## src/rtl/spi_reg_bridge.sv

```systemverilog
// SPI mode-0 slave acting as a register-bus master for command/address frames.
// Supports burst reads with prefetch, burst writes, auto-increment and abort detection.
module spi_reg_bridge #(
   parameter int unsigned ADDR_W      = 7,
   parameter int unsigned SYNC_STAGES = 2,
   parameter bit          AUTO_INC    = 1'b1
) (
   input  logic              clk,
   input  logic              rst,
   input  logic              spi_sclk,
   input  logic              spi_cs,
   input  logic              spi_mosi,
   output logic              spi_miso,
   output logic              spi_miso_oe,
   output logic [ADDR_W-1:0] reg_addr,
   output logic [7:0]        reg_wdata,
   output logic              reg_wr,
   output logic              reg_rd,
   input  logic [7:0]        reg_rdata,
   output logic [7:0]        rx_byte,
   output logic              rx_valid,
   output logic              busy,
   output logic              frame_err
);

   typedef enum logic [2:0] {
      IDLE,
      CMD,
      RD_FETCH,
      RD_DATA,
      WR_DATA
   } state_t;

   state_t                 state_q;
   logic [SYNC_STAGES-1:0] sclk_sync_q;
   logic [SYNC_STAGES-1:0] cs_sync_q;
   logic [SYNC_STAGES-1:0] mosi_sync_q;
   logic [6:0]             shift_q;
   logic [6:0]             tx_q;
   logic [2:0]             bitcnt_q;
   logic [1:0]             fetch_q;
   logic [ADDR_W-1:0]      addr_q;
   logic [ADDR_W-1:0]      addr_d;
   logic                   wr_pend_q;

   logic                   miso_q;
   logic [ADDR_W-1:0]      reg_addr_q;
   logic [7:0]             reg_wdata_q;
   logic                   reg_wr_q;
   logic                   reg_rd_q;
   logic [7:0]             rx_byte_q;
   logic                   rx_valid_q;
   logic                   busy_q;
   logic                   frame_err_q;

   logic                   sclk_cur;
   logic                   sclk_prv;
   logic                   cs_cur;
   logic                   cs_prv;
   logic                   mosi_cur;
   logic                   cs_rise;
   logic                   cs_fall;
   logic                   active;
   logic                   sclk_rise;
   logic                   sclk_fall;
   logic                   byte_done;
   logic [7:0]             full_byte;

   always_ff @(posedge clk) begin
      if (rst) begin
         sclk_sync_q <= '0;
         cs_sync_q   <= '0;
         mosi_sync_q <= '0;
      end else begin
         sclk_sync_q <= {sclk_sync_q[SYNC_STAGES-2:0], spi_sclk};
         cs_sync_q   <= {cs_sync_q[SYNC_STAGES-2:0], spi_cs};
         mosi_sync_q <= {mosi_sync_q[SYNC_STAGES-2:0], spi_mosi};
      end
   end

   // MOSI is stable long before a rise, so the oldest stage is safe to sample
   assign sclk_cur  = sclk_sync_q[SYNC_STAGES-2];
   assign sclk_prv  = sclk_sync_q[SYNC_STAGES-1];
   assign cs_cur    = cs_sync_q[SYNC_STAGES-2];
   assign cs_prv    = cs_sync_q[SYNC_STAGES-1];
   assign mosi_cur  = mosi_sync_q[SYNC_STAGES-1];

   assign cs_rise   = cs_cur & ~cs_prv;
   assign cs_fall   = ~cs_cur & cs_prv;
   assign active    = (state_q != IDLE);
   assign sclk_rise = active & ~cs_rise & sclk_cur & ~sclk_prv;
   assign sclk_fall = active & ~cs_rise & ~sclk_cur & sclk_prv;
   assign byte_done = sclk_rise & (bitcnt_q == 3'd7);
   assign full_byte = {shift_q, mosi_cur};
   assign addr_d    = AUTO_INC ? addr_q + ADDR_W'(1) : addr_q;

   always_ff @(posedge clk) begin
      if (rst) begin
         state_q     <= IDLE;
         shift_q     <= '0;
         tx_q        <= '0;
         bitcnt_q    <= '0;
         fetch_q     <= '0;
         addr_q      <= '0;
         wr_pend_q   <= 1'b0;
         miso_q      <= 1'b0;
         reg_addr_q  <= '0;
         reg_wdata_q <= '0;
         reg_wr_q    <= 1'b0;
         reg_rd_q    <= 1'b0;
         rx_byte_q   <= '0;
         rx_valid_q  <= 1'b0;
         busy_q      <= 1'b0;
         frame_err_q <= 1'b0;
      end else begin
         rx_valid_q <= 1'b0;
         reg_wr_q   <= 1'b0;
         reg_rd_q   <= 1'b0;

         // a completed write byte is committed even if CS rises meanwhile
         if (wr_pend_q) begin
            wr_pend_q   <= 1'b0;
            reg_wr_q    <= 1'b1;
            reg_wdata_q <= rx_byte_q;
            reg_addr_q  <= addr_q;
            addr_q      <= addr_d;
         end

         if (sclk_rise) begin
            shift_q  <= full_byte[6:0];
            bitcnt_q <= bitcnt_q + 3'd1;
         end

         if (byte_done) begin
            rx_byte_q  <= full_byte;
            rx_valid_q <= 1'b1;
         end

         unique case (state_q)
            IDLE: begin
               if (cs_fall) begin
                  state_q     <= CMD;
                  busy_q      <= 1'b1;
                  frame_err_q <= 1'b0;
                  bitcnt_q    <= '0;
                  shift_q     <= '0;
                  miso_q      <= 1'b0;
               end
            end
            CMD: begin
               if (byte_done) begin
                  addr_q  <= full_byte[ADDR_W-1:0];
                  fetch_q <= '0;
                  state_q <= full_byte[7] ? RD_FETCH : WR_DATA;
               end
            end
            RD_FETCH: begin
               fetch_q <= fetch_q + 2'd1;
               if (fetch_q == 2'd0) begin
                  reg_rd_q   <= 1'b1;
                  reg_addr_q <= addr_q;
               end
               if (fetch_q == 2'd2) begin
                  tx_q    <= reg_rdata[6:0];
                  miso_q  <= reg_rdata[7];
                  state_q <= RD_DATA;
               end
            end
            RD_DATA: begin
               // the fall after a byte boundary keeps the freshly loaded MSB
               if (sclk_fall && (bitcnt_q != 3'd0)) begin
                  miso_q <= tx_q[6];
                  tx_q   <= {tx_q[5:0], 1'b0};
               end
               if (byte_done) begin
                  addr_q  <= addr_d;
                  fetch_q <= '0;
                  state_q <= RD_FETCH;
               end
            end
            WR_DATA: begin
               if (byte_done) begin
                  wr_pend_q <= 1'b1;
               end
            end
            default: state_q <= IDLE;
         endcase

         if (cs_rise && active) begin
            state_q  <= IDLE;
            busy_q   <= 1'b0;
            miso_q   <= 1'b0;
            bitcnt_q <= '0;
            if (bitcnt_q != 3'd0) begin
               frame_err_q <= 1'b1;
            end
         end
      end
   end

   assign spi_miso    = miso_q;
   assign spi_miso_oe = busy_q;
   assign reg_addr    = reg_addr_q;
   assign reg_wdata   = reg_wdata_q;
   assign reg_wr      = reg_wr_q;
   assign reg_rd      = reg_rd_q;
   assign rx_byte     = rx_byte_q;
   assign rx_valid    = rx_valid_q;
   assign busy        = busy_q;
   assign frame_err   = frame_err_q;

endmodule
```

## config.mk

```make
export PLATFORM = asap7
export DESIGN_NAME = spi_reg_bridge
export DESIGN_NICKNAME = d
export VERILOG_FILES = /design/src/rtl/spi_reg_bridge.sv
export SDC_FILE = /design/constraint.sdc
export NUM_CORES = 1
export LEC_CHECK = 0
export BUFFER_PORTS_ARGS = -buffer_cell BUFx2_ASAP7_75t_R
export CAP_MARGIN = 5
export CELL_PAD_IN_SITES_DETAIL_PLACEMENT = 1
export CELL_PAD_IN_SITES_GLOBAL_PLACEMENT = 2
export CORE_MARGIN = 1.5
export CORE_UTILIZATION = 41
export CORNER = WC
export CTS_CLUSTER_SIZE = 24
export DETAILED_ROUTE_END_ITERATION = 10
export PLACE_DENSITY_LB_ADDON = 0.05
export SYNTH_ARGS = -nofsm -noshare
export SYNTH_HDL_FRONTEND = slang
export SYNTH_SLANG_ARGS = --single-unit
export TNS_END_PERCENT = 1
```

## constraint.sdc

```tcl
# times in ps, capacitances in fF
create_clock -name clk -period 990 [get_ports clk]
set_input_delay 247.5 -clock clk [delete_from_list [all_inputs] [get_ports clk]]
set_output_delay 247.5 -clock clk [all_outputs]
set_load 0.5 [all_outputs]
```

## asap7_excerpts/config.mk

```make
# Excerpt of asap7/config.mk
# A value set with ?= is a default, which the design's own settings replace.
export DONT_USE_CELLS          = *x1p*_ASAP7* *xp*_ASAP7*
export DONT_USE_CELLS          += SDF* ICG*
export MIN_ROUTING_LAYER       ?= M2
export MIN_CLK_ROUTING_LAYER   ?= M4
export MAX_ROUTING_LAYER       ?= M7
```

## asap7_excerpts/tech.lef

```lef
# Excerpt of asap7/lef/asap7_tech_1x_201209.lef
LAYER M2
  TYPE ROUTING ;
  DIRECTION HORIZONTAL ;
  WIDTH 0.018 ;
  PITCH 0.045 0.036 ;
END M2
LAYER M3
  TYPE ROUTING ;
  DIRECTION VERTICAL ;
  PITCH 0.036 ;
  WIDTH 0.018 ;
END M3
LAYER M4
  TYPE ROUTING ;
  DIRECTION HORIZONTAL ;
  PITCH 0.048 ;
  WIDTH 0.024 ;
END M4
LAYER M5
  TYPE ROUTING ;
  DIRECTION VERTICAL ;
  PITCH 0.048 ;
  WIDTH 0.024 ;
END M5
LAYER M6
  TYPE ROUTING ;
  DIRECTION HORIZONTAL ;
  PITCH 0.064 ;
  WIDTH 0.032 ;
END M6
LAYER M7
  TYPE ROUTING ;
  DIRECTION VERTICAL ;
  PITCH 0.064 ;
  WIDTH 0.032 ;
  TYPE ROUTING ;
  DIRECTION VERTICAL ;
END M7
# Excerpt of asap7/lef/asap7sc7p5t_28_R_1x_220121a.lef
SITE asap7sc7p5t
  CLASS CORE ;
  SIZE 0.054 BY 0.270 ;
END asap7sc7p5t
```

## asap7_excerpts/setRC.tcl

```tcl
# Excerpt of asap7/setRC.tcl
# Resistance in kohm and capacitance in fF, per um of wire. Final timing uses extracted values instead.
set_layer_rc -layer M2 -resistance 4.62311E-02 -capacitance 1.84542E-01
set_layer_rc -layer M3 -resistance 3.63251E-02 -capacitance 1.53955E-01
set_layer_rc -layer M4 -resistance 2.03083E-02 -capacitance 1.89434E-01
set_layer_rc -layer M5 -resistance 1.93005E-02 -capacitance 1.71593E-01
set_layer_rc -layer M6 -resistance 1.18619E-02 -capacitance 1.76146E-01
set_layer_rc -layer M7 -resistance 1.25311E-02 -capacitance 1.47030E-01
set_wire_rc -signal -resistance 3.23151E-02 -capacitance 1.73323E-01
set_wire_rc -clock -resistance 5.13971E-02 -capacitance 1.44549E-01
```

## asap7_excerpts/cells.lib

```liberty
/* Excerpt of the cell library that the flow read, with its values unchanged. It holds, for a
   selection of cell families, the type with the most total area after synthesis of the first run.
   It also covers part of the worst setup path after synthesis of the first run. Delay tables are
   given for some arcs of that path. Of an arc's conditions, only those that set its delay on the
   path are kept. The other tables are samples, cut to their first index points. Units and nominal
   conditions, the same in each file, are given once. Other cells, attributes and tables are
   omitted. */
/* asap7/lib/NLDM/asap7sc7p5t_INVBUF_RVT_SS_nldm_220122.lib.gz */
library (asap7sc7p5t_INVBUF_RVT_SS_nldm_211120) {
  delay_model : table_lookup;
  capacitive_load_unit (1,ff);
  leakage_power_unit : "1pW";
  time_unit : "1ps";
  voltage_unit : "1V";
  input_threshold_pct_fall : 50;
  input_threshold_pct_rise : 50;
  nom_temperature : 100;
  nom_voltage : 0.63;
  output_threshold_pct_fall : 50;
  output_threshold_pct_rise : 50;
  slew_lower_threshold_pct_fall : 10;
  slew_lower_threshold_pct_rise : 10;
  slew_upper_threshold_pct_fall : 90;
  slew_upper_threshold_pct_rise : 90;
  operating_conditions (PVT_0P63V_100C) {
    process : 1;
    temperature : 100;
    voltage : 0.63;
  }
  lu_table_template (delay_template_7x7_x1) {
    variable_1 : input_net_transition;
    variable_2 : total_output_net_capacitance;
  }
  cell (BUFx2_ASAP7_75t_R) {
    area : 0.0729;
    leakage_power () {
      value : 1885.9;
    }
    pin (Y) {
      direction : output;
      function : "A";
      max_capacitance : 92.16;
    }
    pin (A) {
      direction : input;
      capacitance : 0.5065;
    }
  }
  cell (INVx1_ASAP7_75t_R) {
    area : 0.04374;
    pin (Y) {
      direction : output;
      function : "!A";
      max_capacitance : 46.08;
      timing () {
        related_pin : "A";
        timing_sense : negative_unate;
        timing_type : combinational;
        cell_rise (delay_template_7x7_x1) {
          index_1 ("5, 10, 20, 40, 80, 160, 320");
          index_2 ("0.72, 1.44, 2.88, 5.76, 11.52, 23.04, 46.08");
          values ( \
            "9.93603, 14.6233, 23.8787, 42.3144, 79.1168, 152.711, 299.817", \
            "11.7055, 16.4251, 25.6911, 44.1006, 80.8881, 154.471, 301.598", \
            "15.21, 20.0288, 29.3156, 47.7034, 84.4857, 158.116, 305.027", \
            "20.1677, 26.8262, 36.9058, 55.3468, 92.0173, 165.379, 312.396", \
            "26.7299, 36.0015, 49.924, 70.5385, 107.323, 180.453, 327.172", \
            "35.0102, 47.861, 67.3146, 96.2208, 137.845, 211.234, 357.597", \
            "45.5214, 63.2034, 89.6068, 130.32, 188.379, 272.288, 419.513" \
          );
        }
      }
    }
    pin (A) {
      direction : input;
      capacitance : 0.578766;
    }
  }
}
/* asap7/lib/NLDM/asap7sc7p5t_OA_RVT_SS_nldm_211120.lib.gz */
library (asap7sc7p5t_OA_RVT_SS_nldm_211120) {
  lu_table_template (delay_template_7x7_x1) {
    variable_1 : input_net_transition;
    variable_2 : total_output_net_capacitance;
  }
  power_lut_template (power_template_7x7_x1) {
    variable_1 : input_transition_time;
    variable_2 : total_output_net_capacitance;
  }
  cell (OA211x2_ASAP7_75t_R) {
    area : 0.11664;
    leakage_power () {
      value : 2244.72;
    }
    pin (Y) {
      direction : output;
      function : "(A1 * B * C) + (A2 * B * C)";
      max_capacitance : 92.16;
      internal_power () {
        related_pin : "C";
        when : "(!A1 * A2 * B)";
        rise_power (power_template_7x7_x1) {
          index_1 ("5, 10, 20");
          index_2 ("1.44, 2.88, 5.76");
          values ( \
            "0.144204, 0.147983, 0.153356", \
            "0.143526, 0.147316, 0.152739", \
            "0.142332, 0.146423, 0.15177" \
          );
        }
      }
    }
    pin (A1) {
      direction : input;
      capacitance : 0.452518;
    }
    pin (A2) {
      direction : input;
      capacitance : 0.481403;
    }
    pin (B) {
      direction : input;
      capacitance : 0.364942;
    }
    pin (C) {
      direction : input;
      capacitance : 0.375156;
    }
  }
  cell (OAI21x1_ASAP7_75t_R) {
    area : 0.11664;
    pin (Y) {
      direction : output;
      function : "(!A1 * !A2) + (!B)";
      max_capacitance : 46.08;
      timing () {
        related_pin : "B";
        timing_sense : negative_unate;
        timing_type : combinational;
        when : "(!A1 * A2)";
        cell_fall (delay_template_7x7_x1) {
          index_1 ("5, 10, 20, 40, 80, 160, 320");
          index_2 ("0.72, 1.44, 2.88, 5.76, 11.52, 23.04, 46.08");
          values ( \
            "11.4153, 14.6976, 21.1678, 33.7366, 58.9104, 109.034, 209.31", \
            "12.956, 16.2643, 22.6897, 35.372, 60.4675, 110.628, 210.918", \
            "16.2831, 19.6217, 26.0018, 38.6751, 63.8983, 114.026, 214.193", \
            "21.2404, 25.5968, 32.918, 45.6785, 70.674, 120.624, 220.797", \
            "27.8851, 33.9448, 43.7124, 59.3138, 84.8061, 134.846, 234.697", \
            "37.1255, 45.199, 58.4517, 79.5789, 112.051, 162.29, 262.003", \
            "50.0386, 60.8046, 78.3693, 106.97, 150.131, 216.462, 319.775" \
          );
        }
      }
    }
    pin (A1) {
      direction : input;
      capacitance : 1.02824;
    }
    pin (A2) {
      direction : input;
      capacitance : 0.874367;
    }
    pin (B) {
      direction : input;
      capacitance : 1.16756;
    }
  }
}
/* asap7/lib/NLDM/asap7sc7p5t_SEQ_RVT_SS_nldm_220123.lib */
library (asap7sc7p5t_SEQ_RVT_SS_nldm_220123) {
  power_lut_template (passive_power_template_7x1) {
    variable_1 : input_transition_time;
  }
  cell (DFFHQNx1_ASAP7_75t_R) {
    area : 0.2916;
    leakage_power () {
      value : 3148.24;
    }
    pin (QN) {
      direction : output;
      function : "IQN";
      max_capacitance : 46.08;
    }
    pin (CLK) {
      direction : input;
      capacitance : 0.446638;
      internal_power () {
        when : "(!D * !QN)";
        fall_power (passive_power_template_7x1) {
          index_1 ("5, 10");
          values ( \
            "0.451302, 0.449199" \
          );
        }
      }
    }
    pin (D) {
      direction : input;
      capacitance : 0.524726;
    }
    ff (IQN,IQNN) {
      clocked_on : "CLK";
      next_state : "!D";
    }
  }
}
/* asap7/lib/NLDM/asap7sc7p5t_SIMPLE_RVT_SS_nldm_211120.lib.gz */
library (asap7sc7p5t_SIMPLE_RVT_SS_nldm_211120) {
  cell (NAND2x1_ASAP7_75t_R) {
    area : 0.08748;
    leakage_power () {
      value : 1019.9;
    }
    pin (Y) {
      direction : output;
      function : "(!A) + (!B)";
      max_capacitance : 46.08;
    }
    pin (A) {
      direction : input;
      capacitance : 0.924899;
    }
    pin (B) {
      direction : input;
      capacitance : 0.924444;
    }
  }
}
```

### Use of the excerpt's cells after synthesis of the first run

Instances and area
* DFFHQNx1: number 65, area 18.954 um^2
* OA211x2: number 29, area 3.383 um^2
* BUFx2: number 44, area 3.208 um^2
* NAND2x1: number 33, area 2.887 um^2
* INVx1: number 49, area 2.143 um^2
* OAI21x1: number 7, area 0.816 um^2
* other types (22): number 161, area 17.904 um^2
* all cells: number 388, area 49.295 um^2

### Cell delays on the worst setup path before layout of the first run

OpenSTA, ideal clock, no wires.

* path kind: input port to flip-flop
* input arrival: 247.5 ps

Arcs
* BUFx2: pins A to Y, transitions fall to fall, input transition 0.0 ps, fanout 10, output load 7.97 fF, arc delay 44.1 ps
* INVx1: pins A to Y, transitions fall to rise, input transition 46.1 ps, fanout 8, output load 4.39 fF, arc delay 48.8 ps
* OAI21x1: pins B to Y, transitions rise to fall, input transition 70.5 ps, fanout 9, output load 7.65 fF, arc delay 64.4 ps
* NOR2x1: pins B to Y, transitions fall to rise, input transition 85.4 ps, fanout 3, output load 1.53 fF, arc delay 35.3 ps
* AND3x1: pins B to Y, transitions rise to rise, input transition 47.1 ps, fanout 1, output load 0.52 fF, arc delay 41.8 ps

* arrival: 481.9 ps
* required time: 960.4 ps
* setup slack: 478.5 ps

==> results of run 1 <==
-- cell type report --
type | count | area [sq um]
timing repair buffer | 45 | 3.281
clock buffer | 13 | 1.385
tap | 80 | 2.333
sequential | 65 | 18.95
inverter | 49 | 2.143
multi-input combinational | 224 | 24.38
fill | 762 | 65.19
clock inverter | 2 | 0.1458
-- critical path, delay by kind of cell, from the launching register on --
family,cells,cell delay (ps)
flip-flops,1,156
AO/OA/AOI/OAI,2,112
AND/OR/NAND/NOR,3,311
-- sequential cells by signal, summed over array words and instances (netlist names), 3 cells and up --
register,flops
reg_addr,7
shift_q,7
reg_wdata,8
addr_q,7
bitcnt_q,3
tx_q,7
state_q,3
rx_byte,8
-- report_power, final --
| group | internal (W) | switching, W |
|---|---|---|
| registers | 0.0000619 | 0.000000978 |
| clock network | 0.0000197 | 0.0000212 |
| logic | 0.00000305 | 0.00000390 |
| total | 0.0000846 | 0.0000260 |
-- placed cells by master, fill, tap and decap left out, types with 9 or more instances in the layout --
| cell | synthesis | routed |
|---|---|---|
| AND2x2 | 13 | 13 |
| AND3x1 | 19 | 19 |
| AND4x1 | 15 | 15 |
| AO21x1 | 10 | 10 |
| AOI211x1 | 15 | 15 |
| BUFx2 | 44 | 47 |
| BUFx4 | 0 | 9 |
| DFFHQNx1 | 65 | 65 |
| INVx1 | 49 | 49 |
| NAND2x1 | 33 | 33 |
| NOR2x1 | 18 | 18 |
| OA211x2 | 29 | 29 |
| OA21x2 | 16 | 16 |
| OR3x1 | 13 | 13 |
| OR4x1 | 13 | 13 |
-- metal layers --
metal / vias up / global-route usage, %
M1: 1315 / -
M2: 1725 / 14.19
M3: 98 / 11.37
M4: 30 / 2.246
M5: 0 / 1.786
M6: 0 / 0
M7: - / 0
-- cells by family after synthesis --
kind of cell    after synthesis  share of synthesized area [%]
simple gates                128                          23.93
buf+inv                      99                          12.10
compound gates               89                          23.25
flops                        65                          38.45
xor+xnor                      7                          2.277
-- final timing paths --
kind | start | to | slack [ps] | depth (start not counted)
max | state_q[2] | addr_q[5] | 386 | 5
min | mosi_sync_q[0] | mosi_sync_q[1] | 74 | 1
max reg2reg | state_q[2] | addr_q[5] | 386 | 5
min reg2reg | mosi_sync_q[0] | mosi_sync_q[1] | 74 | 1
-- per-stage QoR --
step                hold slack, ps  cell area, sq um
finish                       74.04             52.62
global route                 79.02             52.62
CTS                          75.27             52.62
detailed placement           74.52             51.09
global placement             73.54             51.09
floorplan                    71.70             49.30
==> impl_results.md, run 1 <==
- Crit-path max cell delay: around 160 ps
- Total nets after synthesis: approximately 400
- M4 wire len: about 50 microns
- Clock Skew: between 5 and 6 ps
- Antenna Nets Post-Route: 0
- WS Path Type: reg2reg
- Cell chain of the critical path: AND3x2 > AOI21x1 > AND3x1 > AND4x1 > OA31x2
- Max Cap Viol: 0
- Initial core utilization: approximately two fifths
- Sequential area share after synthesis: approximately 38%
- First drt pass iteration count: 3
- Root Buffer: BUFx4
- Largest cells by area after synthesis: DFFHQNx1 38%, OA211x2 6.9%, BUFx2 6.5%
- Post-synth top cells: 65 x DFFHQNx1, 49 x INVx1, 44 x BUFx2, 33 x NAND2x1, 29 x OA211x2
- Congestion Overflow GR: 0
- Final setup viols: 0
- Chip Height: between 10 and 15 microns
- WL final: around 950 microns
- H-tree level count: 3
- Total Power Consumption: 0.0001113 W
- WL per Instance: around 2 microns
- Worst Setup Start Kind: flip-flop
- Cell area power density: about 2100 nW/um^2
- Slowest CP cell: AND3x1
- Leak: around 700 nW
- M2 WL: 439 microns
- TritonCTS Buffers: 9
- Core Util, Final: 44.67%
- Clock insertion delay at the later pin of the skew report: ~91 ps
- CTS Hold Buffers Added: 0
- Num ports: 43
- Non-filler cells, final: 478
- Count leader, synth: DFFHQNx1
- Clock sink total: 65
- Max Slew Vio Count: 0
- RSZ-0062 raised after global routing: no
- DIE WIDTH: approximately 14 microns
- GPL Wtd Cong: roughly 0.5
- DP Cell Count: between 400 and 500
- CTS Buffer Depth: 2
- Share of layout cells above drive strength 1: approximately 33%
- Largest net degree at the start of global routing: 33
- Synth Cell Area: ~50 sq um
- Vias: between 3,000 and 4,000
- Mapped Cells: approximately 390
- Minimum clock period after layout: approximately 600 ps
- TritonCTS clock tree: done
- Die ar.: 195.0 sq um
- Via density: ~6.6
- Relative slew slack: 22.95%
- First-pass GRT wire length: between 1500 and 2000 microns
- Fmax: 1.656 GHz
- Area Growth Syn to Fin: 6.743%
- Synthesized flop and latch total: 65
- I/O Buffers: 42
- Worst EP required: between 1000 and 1500 ps
- WP data arrival: between 600 and 700 ps
- Post-Route Setup TNS: 0 ps
- Final worst setup slack: 386.2 ps
- DP Wirelength: between 600 and 700 microns
- M3 wire length: 438 microns
- Crit Path Max Fanout: 19
- Vias in the first global route: 2,980
- Asr flop ratio synth: 0%
- Prevailing post-synth register cell: DFFHQNx1
- Final worst path period share: between 60% and 70%
- Yosys warnings: 1
- Status: complete, no violations
- PostCTS Resize Cnt: 0
- # DRC: 0
- Nets: 407
- Yosys top cell area share: between 30% and 40%
- Hold Vio Cnt, Final: 0
- Top layer in use: M5
- Post-synth cell types: 28
- Synth area leader: DFFHQNx1
- Post-CTS setup buffer count: 0
- Mapped Avg Cell Area: around 0.13 sq um
- Hold WC Path Type: reg2reg
- Site Rows: 40
- Slew @ Worst Pin: approximately 250 ps
- VDD IR max: 1.109 mV
- Core footprint: ~120 sq um
- Diodes inserted: 0
- Crit. End Element: flip-flop
- Clk slew on worst S/H paths: 32 ps
- Global-route total usage across every layer: under 10%
- Place WS: about 360 ps
- Drt first-iter violations: 81
(Power assumes the default switching activity.)
==> inputs of run 2 (changes only) <==
--- a/config.mk
+++ b/config.mk
@@ -10,7 +10,7 @@
 export CELL_PAD_IN_SITES_DETAIL_PLACEMENT = 1
 export CELL_PAD_IN_SITES_GLOBAL_PLACEMENT = 2
 export CORE_MARGIN = 1.5
-export CORE_UTILIZATION = 41
+export CORE_UTILIZATION = 35
 export CORNER = WC
 export CTS_CLUSTER_SIZE = 24
 export DETAILED_ROUTE_END_ITERATION = 10
==> constraint.sdc (replaced) <==
# times in ps, capacitances in fF
create_clock -name clk -period 540 [get_ports clk]
set_input_delay 135 -clock clk [delete_from_list [all_inputs] [get_ports clk]]
set_output_delay 135 -clock clk [all_outputs]
set_load 0.5 [all_outputs]
==> run 2 against run 1 <==
Net effect: global-route usage shrank 0.17 points; final cell count grew 3.3%; clock power rose to 2.5 times the previous value; flip-flop and latch count did not move; register-to-register slack worse by 300 ps; critical path type unchanged; largest cell class unchanged; largest power group unchanged.
==> impl_results.md, run 2 (same netlist as run 1, synthesis figures left out) <==
- Crit Path Max Fanout: 27 (+8)
- Worst EP required: 631 ps (-429 ps)
- Commonest non-fill, non-tap cell in the layout: DFFHQNx1
- Place WS: 83.65 ps (-279.0 ps)
- Congestion Overflow GR: 0 (unchanged)
- Cell area power density: 4289 nW/um^2 (+100%)
- WL final: 1034 microns (+8.6%)
- Design area: 54.19 sq um (+3.0%)
- Final worst setup slack: 86.54 ps (-299.6 ps)
- Antenna Nets Post-Route: 0 (unchanged)
- Num ports: 43 (unchanged)
- Placed cell area: 51.93 sq um (+1.7%)
- DP Cell Count: 478 (+3.2%)
- Most frequent cells in the layout: 65 x DFFHQNx1, 54 x BUFx2, 49 x INVx1
- VDD IR max: 1.332 mV (+20%)
- TritonCTS Buffers: 9 (unchanged)
- Relative slew slack: 48.00% (+25 points)
- Cell chain of the critical path: BUFx3 > INVx1 > AND3x1 > BUFx2 > AO22x1 > OR4x1 > OA211x2
- Status: complete, no violations
- Worst hold slack: 68.14 ps (-5.904 ps)
- TritonCTS clock tree: done
- Vias in the first global route: 3,207 (+7.6%)
- WL per Instance: 2.093 microns (+5.1%)
- Hold Vio Cnt, Final: 0 (unchanged)
- Largest net degree at the start of global routing: 28 (-15%)
- Crit-path max cell delay: 86 ps (-71 ps)
- H-tree level count: 3 (unchanged)
- Clock sink total: 65 (unchanged)
- I/O Buffers: 42 (unchanged)
- Max Slew Vio Count: 0 (unchanged)
- Worst Setup Start Kind: flip-flop
- Non-filler cells, final: 494 (+3.3%)
- First drt pass iteration count: 2 (-1)
- DIE WIDTH: 14.87 microns (+6.5%)
- Leak: 719.9 nW (+4.7%)
- Post-Route Setup TNS: 0 ps (unchanged)
- Die ar.: 221.0 sq um (+13%)
- Root Buffer: BUFx4
- Fill cells: 841 (+10%)
- RSZ-0062 raised after global routing: no
- Slew @ Worst Pin: 166.4 ps (-80.16 ps)
- WS Path Type: reg2reg
- Global-route total usage across every layer: 5.883% (-0.17 points)
- Via density: 6.634 (about the same)
- Final setup viols: 0 (unchanged)
- Crit. End Element: flip-flop
- Nets: 416 (+2.2%)
- PostCTS Resize Cnt: 0 (unchanged)
- Post-CTS setup buffer count: 0 (unchanged)
- Chip Height: 14.87 microns (+6.5%)
- Site Rows: 43 (+7.5%)
- WP data arrival: 544 ps (-130 ps)
- Fmax: 2.205 GHz (+33%)
- Drt first-iter violations: 42 (-48%)
- Share of layout cells above drive strength 1: 34.80% (+1.6 points)
- Vias: 3,277 (+3.4%)
- Max Cap Viol: 0 (unchanged)
- Hold WC Path Type: in2reg
- GPL Wtd Cong: 0.5156 (+0.88%)
- Slowest CP cell: DFFHQNx1
- Initial core utilization: 35.90% (-5.9 points)
- Area Growth Syn to Fin: 9.938%
- First-pass GRT wire length: 1662 microns (+10%)
- # DRC: 0 (unchanged)
- CTS Hold Buffers Added: 0 (unchanged)
- Clock insertion delay at the later pin of the skew report: 92 ps (+2 ps)
- Core footprint: 137.3 sq um (+17%)
- DP Wirelength: 743.2 microns (+10%)
- Minimum clock period after layout: 453.5 ps (-150.4 ps)
- Clock Skew: 5.857 ps (+0.05970 ps)
- Final worst path period share: 83.97% (+23 points)
- Diodes inserted: 0 (unchanged)
- Clk slew on worst S/H paths: 34 ps (+2 ps)
- CTS Buffer Depth: 2 (unchanged)
[run 2: cell types whose count changed in the layout (fill, tap and decap cells not counted), sizes merged]
cell / before / now
INV: 51 / 50
BUF: 58 / 69
[run 2: final timing paths]
path / from / to / slack, ps / cells past startpoint
min: spi_mosi / mosi_sync_q[0] / 68 / 2
min reg2reg: mosi_sync_q[0] / mosi_sync_q[1] / 72 / 1
max reg2reg: state_q[1] / spi_miso / 87 / 7
max: state_q[1] / spi_miso / 87 / 7
[run 2: layout make-up]
cell class	count	area [sq um]	area share, %
timing repair buffer	54	3.951	7.291
inverter	49	2.143	3.955
sequential	65	18.95	34.97
clock inverter	1	0.1021	0.1883
clock buffer	15	2.158	3.982
tap	86	2.508	4.627
multi-input combinational	224	24.38	44.98
[run 2: report_power, final]
group          switching (W)  internal (W)
clock              0.0000423     0.0000610
sequential        0.00000136      0.000113
combinational     0.00000781    0.00000591
total              0.0000515      0.000180
[run 2: critical path, delay by kind of cell, from the launching register on]
| kind | cells | cell delay (ps) |
|---|---|---|
| and+or+nand+nor | 2 | 96 |
| DFF | 1 | 86 |
| buffers and inverters | 3 | 166 |
| AOI/OAI and AO/OA | 2 | 103 |
[run 2: per-stage QoR]
| step | utilization [%] | power, W |
|---|---|---|
| 2_1_floorplan | - | 0.0001310 |
| 3_3_place_gp | 37.83 | 0.0001337 |
| 3_5_place_dp | 37.83 | 0.0001337 |
| 4_1_cts | 39.47 | 0.0002345 |
| 5_1_grt | 39.47 | 0.0002389 |
| 6_report | 39.47 | 0.0002324 |
[run 2: per-layer routing]
metal / GRT usage [%] / up-vias / routed length [microns]
M7: 0 / - / 0
M6: 0 / 0 / 0
M5: 2.529 / 0 / 38
M4: 1.931 / 38 / 53
M3: 10.70 / 103 / 462
M2: 13.66 / 1802 / 480
M1: - / 1334 / -
==> inputs of run 3 (changes only) <==
--- a/config.mk
+++ b/config.mk
@@ -5,12 +5,13 @@
 export SDC_FILE = /design/constraint.sdc
 export NUM_CORES = 1
 export LEC_CHECK = 0
+export ABC_AREA = 1
 export BUFFER_PORTS_ARGS = -buffer_cell BUFx2_ASAP7_75t_R
 export CAP_MARGIN = 5
 export CELL_PAD_IN_SITES_DETAIL_PLACEMENT = 1
 export CELL_PAD_IN_SITES_GLOBAL_PLACEMENT = 2
 export CORE_MARGIN = 1.5
-export CORE_UTILIZATION = 35
+export CORE_UTILIZATION = 38
 export CORNER = WC
 export CTS_CLUSTER_SIZE = 24
 export DETAILED_ROUTE_END_ITERATION = 10
==> constraint.sdc (replaced) <==
# times in ps, capacitances in fF
create_clock -name clk -period 460 [get_ports clk]
set_input_delay 115 -clock clk [delete_from_list [all_inputs] [get_ports clk]]
set_output_delay 115 -clock clk [all_outputs]
set_load 0.5 [all_outputs]
==> run 3 against run 2 <==
Net effect: combinational power is 20% higher; routed wire length fell by 11%; largest cell class unchanged; first-iteration DRC count rose by 9.5%; largest power group unchanged.
==> impl_results.md, run 3 <==
- Chip Height: 14.32 microns (-3.7%)
- DP Wirelength: 683.7 microns (-8.0%)
- Clk slew on worst S/H paths: 33 ps (about the same)
- Hold WC Path Type: in2reg
- Nets: 450 (+8.2%)
- Num ports: 43 (unchanged)
- Max Slew Vio Count: 0 (unchanged)
- Share of layout cells above drive strength 1: 32.81% (-2.0 points)
- Status: complete, no violations
- GPL Wtd Cong: 0.4936 (-4.3%)
- WS Path Type: reg2reg
- First drt pass iteration count: 3 (+1)
- Area Growth Syn to Fin: 12.55%
- Post-Route Setup TNS: 0 ps (unchanged)
- VDD IR max: 2.227 mV (+67%)
- Crit Path Max Fanout: 13 (-52%)
- Die ar.: 204.9 sq um (-7.3%)
- Yosys warnings: 1 (unchanged)
- Largest net degree at the start of global routing: 23 (-18%)
- Hold Vio Cnt, Final: 0 (unchanged)
- Asr flop ratio synth: 0% (unchanged)
- DIE WIDTH: 14.32 microns (-3.7%)
- Switching Fraction: 25.02% (+2.9 points)
- WL final: 916 microns (-11%)
- Vias: 3,152 (-3.8%)
- CTS Buffer Depth: 2 (unchanged)
- Sequential area share after synthesis: 38.95% (+0.50 points)
- # DRC: 0 (unchanged)
- Count leader, synth: DFFHQNx1
- Clock insertion delay at the later pin of the skew report: 92 ps (about the same)
- I/O Buffers: 42 (unchanged)
- Simple-Gate Fraction of Synth Area: 22.50% (-1.4 points)
- Compound-Gate Fraction of Synth Area: 26.36% (+3.1 points)
- Via density: 6.015 (-9.3%)
- Clock Skew: 5.443 ps (-0.4132 ps)
- Fmax: 2.284 GHz (+3.6%)
- Synth area leader: DFFHQNx1
- Clock network fraction of total power: 37.6% (-6.9 points)
- Prevailing post-synth register cell: DFFHQNx1
- Core footprint: 124.9 sq um (-9.0%)
- Slew @ Worst Pin: 210.1 ps (+43.71 ps)
- TritonCTS Buffers: 9 (unchanged)
- Cell area power density: 4415 nW/um^2 (+2.9%)
- M2 WL: 411 microns (-14%)
- Commonest non-fill, non-tap cell in the layout: DFFHQNx1
- Total nets after synthesis: 407 (+1.5%)
- Post-synth cell types: 27 (-3.6%)
- Fill cells: 846 (+0.59%)
- XOR/XNOR Fraction of Synth Area: 1.977% (-0.30 points)
- Final worst path period share: 95.18% (+11 points)
- Synth Cell Area: 48.67 sq um (-1.3%)
- Final setup viols: 0 (unchanged)
- Worst Setup Start Kind: flip-flop
- Drt first-iter violations: 46 (+9.5%)
- Antenna Nets Post-Route: 0 (unchanged)
- Synthesized flop and latch total: 65 (unchanged)
- CTS Hold Buffers Added: 0 (unchanged)
- M3 wire length: 434 microns (-6.1%)
- Max Cap Viol: 0 (unchanged)
- First-pass GRT wire length: 1507 microns (-9.3%)
- Mapped Cells: 394 (+1.5%)
- WP data arrival: 522 ps (-23 ps)
- Cell Int Power: 0.0001806 W (+0.20%)
- Crit. End Element: flip-flop
- Minimum clock period after layout: 437.8 ps (-15.61 ps)
- Largest family of logic cells by synthesized area: compound AO/OA/AOI/OAI gates
- Largest cells by area after synthesis: DFFHQNx1 39%, AOI21x1 8.6%, NAND2x1 7.0%
- Post-synth top cells: 65 x DFFHQNx1, 63 x INVx1, 39 x NAND2x1, 37 x NOR2x1, 36 x AOI21x1
- Post-synthesis adder-cell area fraction: 0% (unchanged)
- Site Rows: 41 (-4.7%)
- Global-route total usage across every layer: 5.744% (-0.14 points)
- Comb pwr share: 7.0% (+0.9 points)
- Core Util, Final: 43.84% (+4.4 points)
- Diodes inserted: 0 (unchanged)
- Mapped Avg Cell Area: 0.1235 sq um (-2.8%)
- Clock sink total: 65 (unchanged)
- Vias in the first global route: 3,075 (-4.1%)
- Leak: 735.7 nW (+2.2%)
- RSZ-0062 raised after global routing: no
- Yosys top cell area share: 38.95% (+0.50 points)
- Most frequent cells in the layout: 65 x DFFHQNx1, 63 x INVx1, 57 x BUFx2
- Root Buffer: BUFx4
- TritonCTS clock tree: done
- Net Switching: 0.00006051 W (+17%)
- M4 wire len: 39 microns (-26%)
- H-tree level count: 3 (unchanged)
- Initial core utilization: 38.95% (+3.1 points)
- Seq pwr share: 55.4% (+6.0 points)
- Congestion Overflow GR: 0 (unchanged)
- WL per Instance: 1.748 microns (-16%)
- Relative slew slack: 34.34% (-14 points)
- Worst EP required: 544 ps (-87 ps)
## run 3: changes by cell type in the layout (fill, tap and decap cells not counted), moves of 12 or more
cell,before,now
AND4x1,15,0
AOI211x1,15,2
AOI21x1,4,36
INVx1,49,63
NOR2x1,18,37
OA211x2,29,8
OA21x2,16,33
OR4x1,13,1
## run 3: path summary, 6_finish.rpt
kind | endpoint | start | cells after the start | slack (ps)
setup / recovery | addr_q[4] | state_q[2] | 9 | 22
hold / removal | cs_sync_q[0] | spi_cs | 2 | 50
setup reg to reg | addr_q[4] | state_q[2] | 9 | 22
hold reg to reg | mosi_sync_q[1] | mosi_sync_q[0] | 1 | 73
## run 3: metrics by stage
stage / hold WS [ps] / area (sq um) / instances / power (W) / worst slack (ps)
6_report: 50.32 / 54.78 / 524 / 0.0002418 / 22.15
3_3_place_gp: 72.75 / 53.04 / 506 / 0.0001563 / 29.87
5_1_grt: 40.72 / 54.78 / 524 / 0.0002504 / 2.476
3_5_place_dp: 73.47 / 53.04 / 506 / 0.0001564 / 23.08
2_1_floorplan: 71.70 / 48.67 / 394 / 0.0001529 / 33.38
4_1_cts: 46.13 / 54.63 / 522 / 0.0002445 / 14.71
## run 3: kinds of logic (layout without fill, tap and decap cells)
kind of cell           Yosys count  in the layout
AO/OA/AOI/OAI                  118            118
AND/OR/NAND/NOR                115            115
buffers and inverters           90            138
flip-flops                      65             65
XOR/XNOR                         6              6
## run 3: what timing repair did
action | 4_1_cts | 5_1_grt
setup endpoints to repair | 0 | 1
setup buffers | 0 | 2
gates resized for setup | 0 | 0
## run 3: critical path, stage by stage, from the launching register on
cell and delay [ps]:
DFFHQNx1 99, AND2x4 46, NAND2x2 22, NAND2x2 35, NOR2x2 32, NAND2x2 61, BUFx2 69, NOR2x2 22
OAI21x1 22, AOI21x1 18
## run 3: area by class of cell
class                      count  area (sq um)  area share [%]
multi-input combinational    239         24.74           45.17
sequential                    65         18.95           34.60
timing repair buffer          58         4.272           7.799
inverter                      64         2.829           5.164
tap                           82         2.391           4.365
clock buffer                  12         1.268           2.316
clock inverter                 4        0.3208          0.5856
## run 3: power groups by stage
stage           logic, W  clock network, W  registers [W]
2_1_floorplan  0.0000137                 0       0.000139
3_3_place_gp   0.0000172                 0       0.000139
3_5_place_dp   0.0000172                 0       0.000139
4_1_cts        0.0000173         0.0000933       0.000134
5_1_grt        0.0000183         0.0000983       0.000134
6_report       0.0000170         0.0000909       0.000134
## run 3: metal layers
metal	track usage, %	part of all wire (%)	up-vias
M6	0	0	0
M2	12.82	45	1705
M7	0	0	-
M5	2.636	3.5	0
M1	-	-	1333
M3	10.88	47	80
M4	1.826	4.3	34
